[config.mk]
export PLATFORM = asap7
export DESIGN_NAME = bus_arbiter
export DESIGN_NICKNAME = d
export VERILOG_FILES = /design/src/rtl/bus_arbiter_pkg.sv /design/src/rtl/bus_arbiter_rr_pick.sv /design/src/rtl/bus_arbiter.sv
export SDC_FILE = /design/constraint.sdc
export NUM_CORES = 1
export LEC_CHECK = 0
export BUFFER_PORTS_ARGS = -buffer_cell BUFx2_ASAP7_75t_R
export CAP_MARGIN = 25
export CORE_MARGIN = 0.75
export CORE_UTILIZATION = 30
export CORNER = TC
export CTS_BUF_LIST = BUFx8_ASAP7_75t_R BUFx16f_ASAP7_75t_R
export DETAILED_ROUTE_END_ITERATION = 8
export PLACE_DENSITY = 0.71
export SYNTH_ARGS = -nofsm -noshare
export SYNTH_HDL_FRONTEND = slang
export SYNTH_SLANG_ARGS = --single-unit
[constraint.sdc]
# times in ps, capacitances in fF
create_clock -name clk -period 330 [get_ports clk]
set_clock_uncertainty 20 [all_clocks]
set_input_delay 33 -clock clk [delete_from_list [all_inputs] [get_ports clk]]
set_output_delay 33 -clock clk [all_outputs]
set_load 2 [all_outputs]
[src/rtl/bus_arbiter_pkg.sv]
// Shared constants for the system bus arbiter: master indices and FSM states.
package bus_arbiter_pkg;

    localparam int BUS_M_FETCH = 0;
    localparam int BUS_M_LSU   = 1;
    localparam int BUS_M_DBG   = 2;

    typedef enum logic {
        BUS_ST_IDLE = 1'b0,
        BUS_ST_BUSY = 1'b1
    } bus_state_t;

endpackage

[src/rtl/bus_arbiter_rr_pick.sv]
// Combinational round-robin picker: first eligible master at or above rr_ptr, wrapping.
module bus_arb_rr_pick #(
    parameter int NUM_M = 3,
    parameter int IDX_W = 2
) (
    input  logic [NUM_M-1:0] eligible,
    input  logic [IDX_W-1:0] rr_ptr,
    output logic [NUM_M-1:0] winner,
    output logic [IDX_W-1:0] winner_idx,
    output logic             valid
);

    int               idx;
    logic [IDX_W-1:0] idx_sel;

    always_comb begin
        winner     = '0;
        winner_idx = '0;
        valid      = 1'b0;
        idx        = 0;
        idx_sel    = '0;
        for (int k = 0; k < NUM_M; k++) begin
            idx = int'(rr_ptr) + k;
            if (idx >= NUM_M) begin
                idx = idx - NUM_M;
            end
            idx_sel = IDX_W'(idx);
            if (!valid && eligible[idx_sel]) begin
                valid           = 1'b1;
                winner[idx_sel] = 1'b1;
                winner_idx      = idx_sel;
            end
        end
    end

endmodule

[src/rtl/bus_arbiter.sv]
// Round-robin arbiter sharing the memory bus between fetch, load/store and debug,
// one transaction at a time, with a wait-state timeout and a core hold flag.
module bus_arbiter
    import bus_arbiter_pkg::*;
#(
    parameter int NUM_M    = 3,
    parameter int ADDR_W   = 32,
    parameter int DATA_W   = 32,
    parameter int MAX_WAIT = 15
) (
    input  logic                    clk,
    input  logic                    rst,
    input  logic [NUM_M-1:0]        m_req_in,
    input  logic [NUM_M*ADDR_W-1:0] m_addr_in,
    input  logic [NUM_M*DATA_W-1:0] m_data_in,
    input  logic [NUM_M-1:0]        m_rw_in,
    output logic [NUM_M-1:0]        m_gnt_out,
    output logic [NUM_M-1:0]        m_ack_out,
    output logic [DATA_W-1:0]       m_data_out,
    output logic                    err_out,
    output logic                    s_req_out,
    output logic [ADDR_W-1:0]       s_addr_out,
    output logic [DATA_W-1:0]       s_data_out,
    output logic                    s_rw_out,
    input  logic [DATA_W-1:0]       s_data_in,
    input  logic                    s_ready_in,
    output logic                    hold_flag_out
);

    localparam int IDX_W = (NUM_M > 1) ? $clog2(NUM_M) : 1;
    localparam logic [7:0] LAST_WAIT = 8'(MAX_WAIT - 1);

    bus_state_t       state;
    logic [IDX_W-1:0] rr_ptr;
    logic [IDX_W-1:0] gnt_idx;
    logic [7:0]       wait_cnt;

    logic [NUM_M-1:0] eligible;
    logic [NUM_M-1:0] pick;
    logic [IDX_W-1:0] pick_idx;
    logic             pick_valid;
    logic [IDX_W-1:0] next_ptr;

    // The registered ack doubles as the one-cycle mask that stops the master
    // just served from winning again while its request is still high.
    assign eligible = m_req_in & ~m_ack_out;
    assign next_ptr = (gnt_idx == IDX_W'(NUM_M - 1)) ? '0 : gnt_idx + 1'b1;

    bus_arb_rr_pick #(
        .NUM_M (NUM_M),
        .IDX_W (IDX_W)
    ) u_pick (
        .eligible   (eligible),
        .rr_ptr     (rr_ptr),
        .winner     (pick),
        .winner_idx (pick_idx),
        .valid      (pick_valid)
    );

    always_ff @(posedge clk) begin
        if (rst) begin
            state      <= BUS_ST_IDLE;
            m_gnt_out  <= '0;
            gnt_idx    <= '0;
            rr_ptr     <= '0;
            wait_cnt   <= '0;
            m_ack_out  <= '0;
            m_data_out <= '0;
            err_out    <= 1'b0;
        end else begin
            m_ack_out <= '0;
            err_out   <= 1'b0;
            case (state)
                BUS_ST_IDLE: begin
                    if (pick_valid) begin
                        state     <= BUS_ST_BUSY;
                        m_gnt_out <= pick;
                        gnt_idx   <= pick_idx;
                        wait_cnt  <= '0;
                    end
                end
                BUS_ST_BUSY: begin
                    // A ready slave beats a simultaneous timeout.
                    if (s_ready_in || (wait_cnt == LAST_WAIT)) begin
                        state      <= BUS_ST_IDLE;
                        m_ack_out  <= m_gnt_out;
                        m_data_out <= s_ready_in ? s_data_in : '0;
                        err_out    <= ~s_ready_in;
                        m_gnt_out  <= '0;
                        rr_ptr     <= next_ptr;
                        wait_cnt   <= '0;
                    end else begin
                        wait_cnt <= wait_cnt + 8'd1;
                    end
                end
                default: state <= BUS_ST_IDLE;
            endcase
        end
    end

    assign s_req_out = (state == BUS_ST_BUSY);

    always_comb begin
        s_addr_out = '0;
        s_data_out = '0;
        s_rw_out   = 1'b0;
        for (int i = 0; i < NUM_M; i++) begin
            if (m_gnt_out[i]) begin
                s_addr_out = m_addr_in[i*ADDR_W +: ADDR_W];
                s_data_out = m_data_in[i*DATA_W +: DATA_W];
                s_rw_out   = m_rw_in[i];
            end
        end
    end

    assign hold_flag_out = |(m_req_in[BUS_M_LSU:BUS_M_FETCH] & ~m_ack_out[BUS_M_LSU:BUS_M_FETCH]);

endmodule
---- After elaboration in Yosys (flattened, before gate mapping) ----
Cells that the tools add are included.
cells by class
  add/subtract/negate cells ............... 7
  order comparisons ....................... 9
  equal/unequal tests ..................... 4
  multiplexer cells ....................... 44
  bitwise operators ....................... 9
  reductions and logical operators ........ 13
operator list
  operator               number
  $mux W32               7
  $mux W8                2
  $pmux W8 S2            1
  $mux W3                5
  $mux W1                14
  $mux W2                7
  $lt A2 B3 Y1 const B   3
  $add A8 B1 Y8 const B  1
  $eq A8 B4 Y1 const B   1
  $bmux W1 S2            3
  $demux W1 S2           3
  $ge A2 B1 Y1 const B   3
  $ge A3 B2 Y1 const B   2
  $or A3 B3 Y3           2
  $pmux W3 S2            1
  $reduce_and A2 Y1      3
  $logic_and A1 B1 Y1    5
  $sub A2 B1 Y2 const B  2
  $add A2 B1 Y3 const B  1
  $add A2 B2 Y3 const B  1
  $and A3 B3 Y3          1
  $not A1 Y1             3
  $not A3 Y3             1
  $reduce_or A3 Y1       1
  other kinds (12)       13
storage, ports and cells
  flip-flop bits (word level) ............. 52
  input bits .............................. 233
  output and inout port bits .............. 106

---- Depth between registers and ports, before layout ----
Gate-level depths: netlist of run 1.
  word-level depth ........................ 13
  depth in mapped cells ................... 5
  mapped depth without buffers ............ 4

---- Hierarchy ----
Synthesis of run 1 repeated with hierarchy kept, for this count alone.
unflattened totals
  cell total of the unflattened synthesis .. 387
  area total of the unflattened synthesis .. 48.989 um2
by module, submodules not included
  module           times used  cells each  area each (um2)  sequential area each (um2)
  bus_arbiter      1           372         47.531           15.163
  bus_arb_rr_pick  1           15          1.458            0.000

---- Worst setup path before layout of run 1 ----
No wires, ideal clock.
  path kind ............................... register -> register
  from .................................... register m_ack_out[2]
  to ...................................... register wait_cnt[2]
  arrival ................................. 224.9 ps
  data required time ...................... 291.8 ps
  setup slack ............................. 66.9 ps
  stages on the path, launching flop included .. 6
  period minus slack after synthesis ...... 263.1 ps
  cell sequence ........................... DFFHQNx1 AO222x2 BUFx2 OAI21x1 XOR2x1 AND2x2
between the ends
  word-level cells in the longest chain between the ends .. 12
  elaborated cells on any way between the ends .. 16
ends and longest elaborated chain
  element                        RTL line                   text
  start: declaration             bus_arbiter.sv:18          output logic [NUM_M-1:0] m_ack_out,
  start signal: assignment       bus_arbiter.sv:86          m_ack_out <= m_gnt_out;
  $not A3 Y3 (*)                 bus_arbiter.sv:46          assign eligible = m_req_in & ~m_ack_out;
  $and A3 B3 Y3 (*)              bus_arbiter.sv:46
  $bmux W1 S2                    bus_arbiter_rr_pick.sv:28  if (!valid && eligible[idx_sel]) begin
  $mux W1 (implied by the code)  bus_arbiter_rr_pick.sv:28
  $mux W1                        bus_arbiter_rr_pick.sv:28
  $logic_not A1 Y1               bus_arbiter_rr_pick.sv:28
  $logic_and A1 B1 Y1            bus_arbiter_rr_pick.sv:28
  $mux W1                        bus_arbiter_rr_pick.sv:28
  $logic_not A1 Y1               bus_arbiter_rr_pick.sv:28
  $logic_and A1 B1 Y1            bus_arbiter_rr_pick.sv:28
  $mux W1 (*)                    bus_arbiter_rr_pick.sv:28
  $ne A2 B2 Y1 (no line) (*)     --
  end signal: assignment         bus_arbiter.sv:93          wait_cnt <= wait_cnt + 8'd1;
  end: declaration               bus_arbiter.sv:36          logic [7:0] wait_cnt;
Mark *: on every way between the ends. The rest lies on a longest branch, timed or not. The select of a mux whose other input is x is not followed.
A chain may end at the register's enable or synchronous reset.

---- Worst setup path after layout of run 1 ----
  from .................................... register m_gnt_out[1]
  to ...................................... output port s_data_out[2]
between the ends
  word-level cells in the longest chain between the ends .. 2
ends and longest elaborated chain
  element                   RTL line            text
  start: declaration        bus_arbiter.sv:17   output logic [NUM_M-1:0] m_gnt_out,
  start signal: assignment  bus_arbiter.sv:77   m_gnt_out <= pick;
  $mux W32 (2 in a row)     bus_arbiter.sv:108  if (m_gnt_out[i]) begin
  end: declaration          bus_arbiter.sv:23   output logic [DATA_W-1:0] s_data_out,
No other way between the ends.

==> metrics.txt, run 1 <==
Max Clk Rate 3.11 GHz; reg2reg path depth 5; unrepaired setup endpoints after global routing false; dominant cells by area after synthesis DFFHQNx1, AO221x1, OA21x2; Max-Cap Viols 0; cell area power density 6670 nW/um^2; max incr delay on CP 63 ps; Critical Path Fanout Max 50; required time worst endpoint 277 ps; Max Root-Sink Buffers 2; CTS H-tree lvls 2; initial core utilization 0.307; Die W 14.2 um; fin crit share 0.974; Post-CTS Setup Inserts 0; Initial DRT Pass Iterations 5; gr usage total 0.109; first-pass GRT wire length 2.79 mm; Worst-Skew Late Latency 49 ps; status complete, no violations; clk slew on worst S/H paths 17 ps; cell family with the largest share of critical-path delay buffers and inverters; CP Capture Type output pin; Routed WL per cell 2.36 um; share of cells above drive strength 1 0.700; # IOs 339; Vias 5875; Max-slew headroom 0.616; synth-to-layout area growth 60.5%; cell with the most instances after synthesis OA21x2; Diodes inserted 0; RR Startpoint wait_cnt[0]$_SDFFE_PP0P_; DIE AREA 201 um^2; reg2reg setup slack 36 ps; Slew Viols, Final 0; Crit path arrival time 268 ps; total gr overflow 0; reg2reg end m_data_out[21]$_SDFFE_PP0P_; register bit total from synthesis 52; CP max stage cell DFFHQNx1; Fin Setup TNS 0 ps; leakage 72.9 nW; GPL Wtd Cong 0.631; final setup fails 0; critical path launch point type flip-flop; vias in the first global route 5519; Vias/cell 7.20; Post-Synthesis Cells 372; Detail Route Antenna Nets 0; cell area after synthesis 48.2 um^2; Buf/Inv on CP 3; DRT Wirelength 1.92 mm; Worst Hold Endpoint m_data_out[27]$_SDFFE_PP0P_; CTS tree built; Final Util 0.493; Syn Area/Cell 0.129 um^2; worst hold path startpoint s_data_in[27]; largest net degree at the start of global routing 66; root buf cell BUFx8; hold slack 0.965 ps; die height 14.2 um; WHS Path Cells 3; ys async rst share 0; post-layout net count 957; CTS Sinks 52; Final Hold Vio Count 0; Cell variety after synth 29; Top FF cell, synth DFFHQNx1; Worst-Margin Slew 123 ps; area leader, netlist DFFHQNx1; Tmin final 321 ps; Hold Crit Class input pin to flip-flop; port bufs 338; drc violations 0; DR iter-0 viols 327; row count 46; share of the synthesized area in the top cell type 0.315; placed wire-length estimate 1.53 mm; Core ar. 157 um^2; # fillers 822; crit path kind flip-flop to output pin; sequential element share of the synthesized area 0.315; Max VDD drop 2770 uV; TritonCTS buffer count 5; top cells by count, synth OA21x2, AO221x1, DFFHQNx1; Syn. warnings 1; cells along the critical path INVx2 > BUFx6f > AO221x1 > OA21x2 > BUFx2; syn_nets 605
[worst min-delay path, stage by stage]
cell and delay (ps):
BUFx2 15, BUFx2 17, AO32x1 18
[layout by cell type (no fill, tap or decap), drive strengths merged, types with 2 or more instances in the layout]
cell | Yosys | final
BUF | 39 | 389
OA21 | 65 | 65
AO221 | 64 | 64
DFFHQN | 52 | 52
INV | 47 | 49
AO32 | 35 | 35
AND2 | 12 | 12
OAI21 | 10 | 10
AO21 | 7 | 7
NOR2 | 6 | 6
OR3 | 6 | 6
AND3 | 5 | 5
OA211 | 5 | 5
OR4 | 4 | 4
NAND2 | 3 | 3
AOI21 | 3 | 3
AO22 | 3 | 3
AND5 | 2 | 2
[area by class of cell]
type                            instances  area (um^2)  share of cell area
Clock buffer                            5        0.875              0.0113
Clock inverter                          2        0.102             0.00132
Inverter                               47         2.20              0.0285
Multi-Input combinational cell        234         27.8               0.360
Sequential cell                        52         15.2               0.196
Tap cell                               92         2.68              0.0347
Timing Repair Buffer                  384         28.4               0.368
[kinds of logic (layout without fill, tap and decap cells)]
group / Yosys count / in the layout / share of synthesized area
XOR/XNOR: 2 / 2 / 0.00696
AND/OR/NAND/NOR: 39 / 39 / 0.0790
buffers and inverters: 86 / 438 / 0.108
flip-flops: 52 / 52 / 0.315
AO/OA/AOI/OAI: 193 / 193 / 0.491
[flip-flops by register name, summed over array words and instances, names as in the netlist]
signal / count
gnt_idx: 2
wait_cnt: 8
m_data_out: 32
m_ack_out: 3
s_req_out: 1
rr_ptr: 2
err_out: 1
m_gnt_out: 3
[per-layer routing]
layer  track usage  vias to the layer above  wire length, um
M3           0.215                      683              837
M6               0                        0                0
M7               0                        -                0
M4          0.0532                      214              338
M1               -                     2157                -
M5          0.0569                        0              213
M2           0.212                     2821              533
[how the worst max path moves through the flow]
stage,startpoint,endpoint,slack [ps],depth (start not counted)
after floorplan,m_ack_out[2]$_SDFF_PP0_,wait_cnt[2]$_SDFFE_PP0P_,67,5
after global placement,m_gnt_out[0]$_SDFFE_PP0P_,s_data_out[30],46,6
after detailed placement,m_gnt_out[0]$_SDFFE_PP0P_,s_data_out[30],45,6
after CTS,m_gnt_out[0]$_SDFFE_PP0P_,s_data_out[30],4,6
after global routing,m_gnt_out[1]$_SDFFE_PP0P_,s_data_out[30],2,5
final,m_gnt_out[1]$_SDFFE_PP0P_,s_data_out[2],9,5
[stage by stage]
stage	instances	area (um^2)	power, mW	setup WS [ps]
2_1_floorplan	372	48.2	0.315	66.9
4_1_cts	814	77.2	0.518	3.64
3_3_place_gp	773	73.6	0.403	46.3
5_1_grt	816	77.3	0.532	1.60
6_report	816	77.3	0.516	8.72
3_5_place_dp	773	73.6	0.405	44.5
[power by group]
| group | switching (mW) | total [mW] | internal (mW) |
|---|---|---|---|
| Sequential | 0.00423 | 0.201 | 0.197 |
| Clock | 0.0562 | 0.109 | 0.0533 |
| Combinational | 0.0863 | 0.205 | 0.119 |
| Total | 0.147 | 0.516 | 0.369 |
[repair_timing]
action                                 4_1_cts  5_1_grt
hold buffers                                34        2
endpoints found under the hold margin       35        2
pin swaps                                    0        1
setup endpoints to repair                   43        7
gates resized for setup                      1        1
No activity file was read; power rests on OpenSTA's default activity.
==> run 2: changes to the inputs <==
--- a/config.mk
+++ b/config.mk
@@ -15,4 +15,6 @@
 export PLACE_DENSITY = 0.71
 export SYNTH_ARGS = -nofsm -noshare
 export SYNTH_HDL_FRONTEND = slang
+export SYNTH_HIERARCHICAL = 1
+export SYNTH_MINIMUM_KEEP_SIZE = 0
 export SYNTH_SLANG_ARGS = --single-unit
==> metrics.txt, run 2 <==
Final Hold Vio Count 0; synth-to-layout area growth 61.9%; reg2reg setup slack 34 ps; CTS H-tree lvls 2; Tmin final 318 ps; Max VDD drop 3280 uV; row count 47; total power draw 0.545 mW; sequential element share of the synthesized area 0.310; Max Root-Sink Buffers 2; Worst-Margin Slew 129 ps; most common cell after layout, fill and taps aside BUFx2; register bit total from synthesis 52; largest net degree at the start of global routing 66; cell with the most instances after synthesis OA21x2; drc violations 0; DRT Wirelength 1.93 mm; port bufs 338; WHS Path Cells 3; Syn Area/Cell 0.127 um^2; reg2reg path depth 4; Detail Route Antenna Nets 0; final setup fails 0; syn_nets 620; dominant cells by area after synthesis DFFHQNx1, AO221x1, OA21x2; reg2reg end s_req_out$_SDFF_PP0_; placed wire-length estimate 1.49 mm; Worst-Skew Late Latency 49 ps; initial core utilization 0.303; top flop regs m_data_out (32), wait_cnt (8); Fin Setup TNS 0 ps; ys async rst share 0; Syn. warnings 33; # fillers 761; TritonCTS buffer count 5; Cell variety after synth 32; Routed M4 length 297 um; GPL Wtd Cong 0.630; Critical Path Fanout Max 19; Max Clk Rate 3.15 GHz; Crit path arrival time 265 ps; Max-Cap Viols 0; fin crit share 0.962; cell area power density 6880 nW/um^2; Worst Hold Endpoint m_data_out[18]$_SDFFE_PP0P_; CTS tree built; Routed WL per cell 2.29 um; vias in the first global route 5687; Reg area 15.2 um^2; die height 14.3 um; WL M2 613 um; cell area after synthesis 49.0 um^2; cells along the critical path AND2x4 > BUFx6f > AO221x1 > OA21x2 > BUFx2; share of cells above drive strength 1 0.704; Vias/cell 7.14; post-layout net count 982; Hold Crit Class input pin to flip-flop; RR Startpoint wait_cnt[2]$_SDFFE_PP0P_; area leader, netlist DFFHQNx1; top cells by count, synth OA21x2, AO221x1, INVx1; # IOs 339; total gr overflow 0; critical path launch point type flip-flop; max incr delay on CP 64 ps; DR iter-0 viols 229; Vias 6027; DIE AREA 204 um^2; worst hold path startpoint s_data_in[18]; Die W 14.3 um; CP Capture Type output pin; share of the synthesized area in the top cell type 0.310; crit path kind flip-flop to output pin; Core ar. 162 um^2; multi-input logic area 27.8 um^2; clk slew on worst S/H paths 20 ps; Biggest register m_data_out; most frequent cells in the layout BUFx2, OA21x2, AO221x1, INVx1, DFFHQNx1; unrepaired setup endpoints after global routing false; gr usage total 0.107; Top FF cell, synth DFFHQNx1; Diodes inserted 0; root buf cell BUFx8; status complete, no violations; required time worst endpoint 277 ps; CP max stage cell DFFHQNx1; M3 Wirelength 893 um; Post-Synthesis Cells 387; leakage 75.7 nW; Slew Viols, Final 0; CTS Sinks 52; hold slack 0.123 ps; Initial DRT Pass Iterations 5; first-pass GRT wire length 2.87 mm; max FFs per register 32; Max-slew headroom 0.597
-- run 2: worst max path at each step --
stage | start | end | slack [ps] | cells past startpoint
5_1_grt | m_gnt_out[0]$_SDFFE_PP0P_ | s_data_out[31] | 2 | 6
6_report | m_gnt_out[1]$_SDFFE_PP0P_ | s_data_out[31] | 12 | 5
3_3_place_gp | wait_cnt[3]$_SDFFE_PP0P_ | s_req_out$_SDFF_PP0_ | 42 | 4
4_1_cts | m_gnt_out[1]$_SDFFE_PP0P_ | s_data_out[31] | 3 | 5
2_1_floorplan | m_ack_out[0]$_SDFF_PP0_ | wait_cnt[5]$_SDFFE_PP0P_ | 52 | 7
3_5_place_dp | wait_cnt[3]$_SDFFE_PP0P_ | s_req_out$_SDFF_PP0_ | 42 | 4
-- run 2: timing repair --
action / in CTS / in global routing
setup buffers: 0 / 3
gates resized for setup: 1 / 3
hold buffers: 41 / 6
endpoints found under the setup margin: 42 / 51
endpoints found under the hold margin: 35 / 6
-- run 2: cells by family (layout without fill, tap and decap cells) --
| family | count (synthesis) | in the layout | share of synthesized area |
|---|---|---|---|
| AOI/OAI and AO/OA | 189 | 189 | 0.481 |
| xor gates and xnor gates | 3 | 3 | 0.00982 |
| DFF | 52 | 52 | 0.310 |
| buffers and inverters | 102 | 465 | 0.124 |
| and+or+nand+nor | 41 | 41 | 0.0759 |
-- run 2: routing by layer --
| layer | global-route usage | part of all wire |
|---|---|---|
| M2 | 0.209 | 0.32 |
| M3 | 0.216 | 0.46 |
| M4 | 0.0582 | 0.15 |
| M5 | 0.0399 | 0.066 |
| M6 | 0 | 0 |
| M7 | 0 | 0 |
-- run 2: power by group --
group          total (mW)  leakage [nW]  switching (mW)  internal [mW]
Combinational       0.208          62.3          0.0869          0.121
Sequential          0.201          11.6         0.00390          0.197
Clock               0.137          1.83          0.0626         0.0744
Total               0.545          75.7           0.153          0.392
-- run 2: layout make-up --
cell class | count | share of cell area
Sequential cell | 52 | 0.191
Multi-Input combinational cell | 233 | 0.351
Tap cell | 94 | 0.0346
Clock inverter | 2 | 0.00165
Clock buffer | 6 | 0.0151
Inverter | 59 | 0.0340
Timing Repair Buffer | 398 | 0.372
-- run 2: metrics by stage --
stage / cell area (um^2) / worst slack (ps) / utilization / cells
6_report: 79.3 / 12.5 / 0.490 / 844
5_1_grt: 79.3 / 2.41 / 0.490 / 844
3_3_place_gp: 74.2 / 41.6 / 0.459 / 786
2_1_floorplan: 49.0 / 52.0 / - / 387
3_5_place_dp: 74.2 / 41.7 / 0.459 / 786
4_1_cts: 78.6 / 3.22 / 0.486 / 835
-- run 2: worst max-delay path, delay by kind of cell, from the launching register on --
kind | cells | cell delay, ps
AOI/OAI and AO/OA | 2 | 57
DFF | 1 | 64
and+or+nand+nor | 1 | 39
buffers and inverters | 2 | 52
==> run 3: changes to the inputs <==
--- a/config.mk
+++ b/config.mk
@@ -7,10 +7,10 @@
 export LEC_CHECK = 0
 export BUFFER_PORTS_ARGS = -buffer_cell BUFx2_ASAP7_75t_R
 export CAP_MARGIN = 25
-export CORE_MARGIN = 0.75
+export CORE_MARGIN = 0.5
 export CORE_UTILIZATION = 30
 export CORNER = TC
-export CTS_BUF_LIST = BUFx8_ASAP7_75t_R BUFx16f_ASAP7_75t_R
+export CTS_BUF_LIST = BUFx8_ASAP7_75t_R
 export DETAILED_ROUTE_END_ITERATION = 8
 export PLACE_DENSITY = 0.71
 export SYNTH_ARGS = -nofsm -noshare
==> metrics.txt, run 3 (synthesis gave the netlist of run 2 again) <==
CTS H-tree lvls 2; Detail Route Antenna Nets 0; synth-to-layout area growth 60.1%; max incr delay on CP 66 ps; CP Capture Type output pin; Crit path arrival time 278 ps; Max-slew headroom 0.489; cell family with the largest share of critical-path delay buffers and inverters; largest net degree at the start of global routing 66; crit path kind flip-flop to output pin; Final Hold Vio Count 0; Max Root-Sink Buffers 2; DR iter-0 viols 365; hold slack 1.24 ps; final instance area 78.5 um^2; Worst-Skew Late Latency 50 ps; Critical Path Fanout Max 65; cells along the critical path BUFx4 > OA21x2 > BUFx2; CP max stage cell DFFHQNx2; root buf cell BUFx8; max FFs per register 32; Placed Area 74.0 um^2; Vias/cell 7.04; post-layout net count 975; Biggest register m_data_out; Buf/Inv on CP 2; cell area power density 6700 nW/um^2; leakage 74.3 nW; CTS tree built; Fin Setup TNS -0.767 ps; Vias 5893; Max VDD drop 2470 uV; port bufs 338; clk slew on worst S/H paths 19 ps; critical path launch point type flip-flop; Post-CTS Setup Inserts 0; Setup WS pre-CTS 40.1 ps; # IOs 339; row count 47; # fillers 801; failing checks negative setup slack; CTS Sinks 52; Routed WL per cell 2.14 um; total gr overflow 0; Hold Crit Class input pin to flip-flop; GPL Wtd Cong 0.583; reg2reg setup slack 36 ps; Diodes inserted 0; reg2reg end s_req_out$_SDFF_PP0_; WHS Path Cells 3; Slew Viols, Final 0; RR Startpoint wait_cnt[2]$_SDFFE_PP0P_; fin crit share 1.00; Core ar. 161 um^2; TritonCTS buffer count 5; fin worst setup slack -0.767 ps; Max-Cap Viols 0; required time worst endpoint 277 ps; status complete, but fails checks; Final Util 0.487; worst hold path startpoint s_data_in[6]; die height 13.8 um; Initial DRT Pass Iterations 5; Die W 13.8 um; DRT Wirelength 1.79 mm; Worst Hold Endpoint m_data_out[6]$_SDFFE_PP0P_; Worst-Margin Slew 163 ps; unrepaired setup endpoints after global routing false; most frequent cells in the layout BUFx2, OA21x2, AO221x1, INVx1, DFFHQNx1; DIE AREA 190 um^2; top flop regs m_data_out (32), wait_cnt (8); reg2reg path depth 4; drc violations 0; final setup fails 1; first-pass GRT wire length 2.66 mm; Tmin final 331 ps; Max Clk Rate 3.02 GHz; placed wire-length estimate 1.37 mm; gr usage total 0.105; share of cells above drive strength 1 0.699; vias in the first global route 5614; most common cell after layout, fill and taps aside BUFx2; initial core utilization 0.304
-- run 3: cell count changes in the layout (fill, tap and decap cells not counted) --
cell     previous run  this run
BUFx2             385       382
BUFx3               6         3
INVx1              52        54
INVx2               7         5
AND2x2             13        14
AND2x4              1         0
BUFx16f             1         0
BUFx6f              5         4
BUFx8               5         6
-- run 3: final cells by class --
type	instances	area (um^2)	area share
clock buffers	6	1.05	0.0134
clock inverters	2	0.0875	0.00112
inverters	59	2.71	0.0346
multi-input cells	233	27.8	0.354
flip-flops and latches	52	15.2	0.193
well taps	94	2.74	0.0349
repair buffers	391	28.9	0.369
-- run 3: report_power, final --
part	total, mW	internal (mW)	switching, mW
registers	0.201	0.197	0.00392
clock network	0.121	0.0631	0.0579
logic	0.204	0.119	0.0849
-- run 3: per-stage QoR --
step | power, mW | cells
2_1_floorplan | 0.316 | 387
6_report | 0.526 | 837
4_1_cts | 0.525 | 828
3_3_place_gp | 0.400 | 785
5_1_grt | 0.540 | 837
3_5_place_dp | 0.402 | 785
-- run 3: per-layer routing --
| layer | routed length (um) | GRT usage | share of wire |
|---|---|---|---|
| M7 | 0 | 0 | 0 |
| M6 | 0 | 0 | 0 |
| M5 | 147 | 0.0495 | 0.082 |
| M4 | 280 | 0.0510 | 0.16 |
| M3 | 808 | 0.206 | 0.45 |
| M2 | 551 | 0.207 | 0.31 |
-- run 3: tightest hold or removal path: cells and delay by family --
kind | cells | cell delay (ps)
buffers and inverters | 2 | 32
AOI/OAI and AO/OA | 1 | 18
-- run 3: worst max-delay path by stage --
| stage | startpoint | to | depth (start not counted) |
|---|---|---|---|
| 2_1_floorplan | m_ack_out[0]$_SDFF_PP0_ | wait_cnt[5]$_SDFFE_PP0P_ | 7 |
| 3_3_place_gp | wait_cnt[3]$_SDFFE_PP0P_ | s_req_out$_SDFF_PP0_ | 4 |
| 3_5_place_dp | wait_cnt[2]$_SDFFE_PP0P_ | s_req_out$_SDFF_PP0_ | 4 |
| 4_1_cts | m_gnt_out[2]$_SDFFE_PP0P_ | s_data_out[0] | 5 |
| 5_1_grt | m_gnt_out[0]$_SDFFE_PP0P_ | s_data_out[5] | 6 |
| 6_report | m_gnt_out[2]$_SDFFE_PP0P_ | s_data_out[10] | 3 |
-- run 3: repair_timing --
item / 4_1_cts / 5_1_grt
hold buffers: 35 / 9
endpoints found under the setup margin: 0 / 46
hold endpoints to repair: 35 / 9
gates resized for setup: 0 / 4
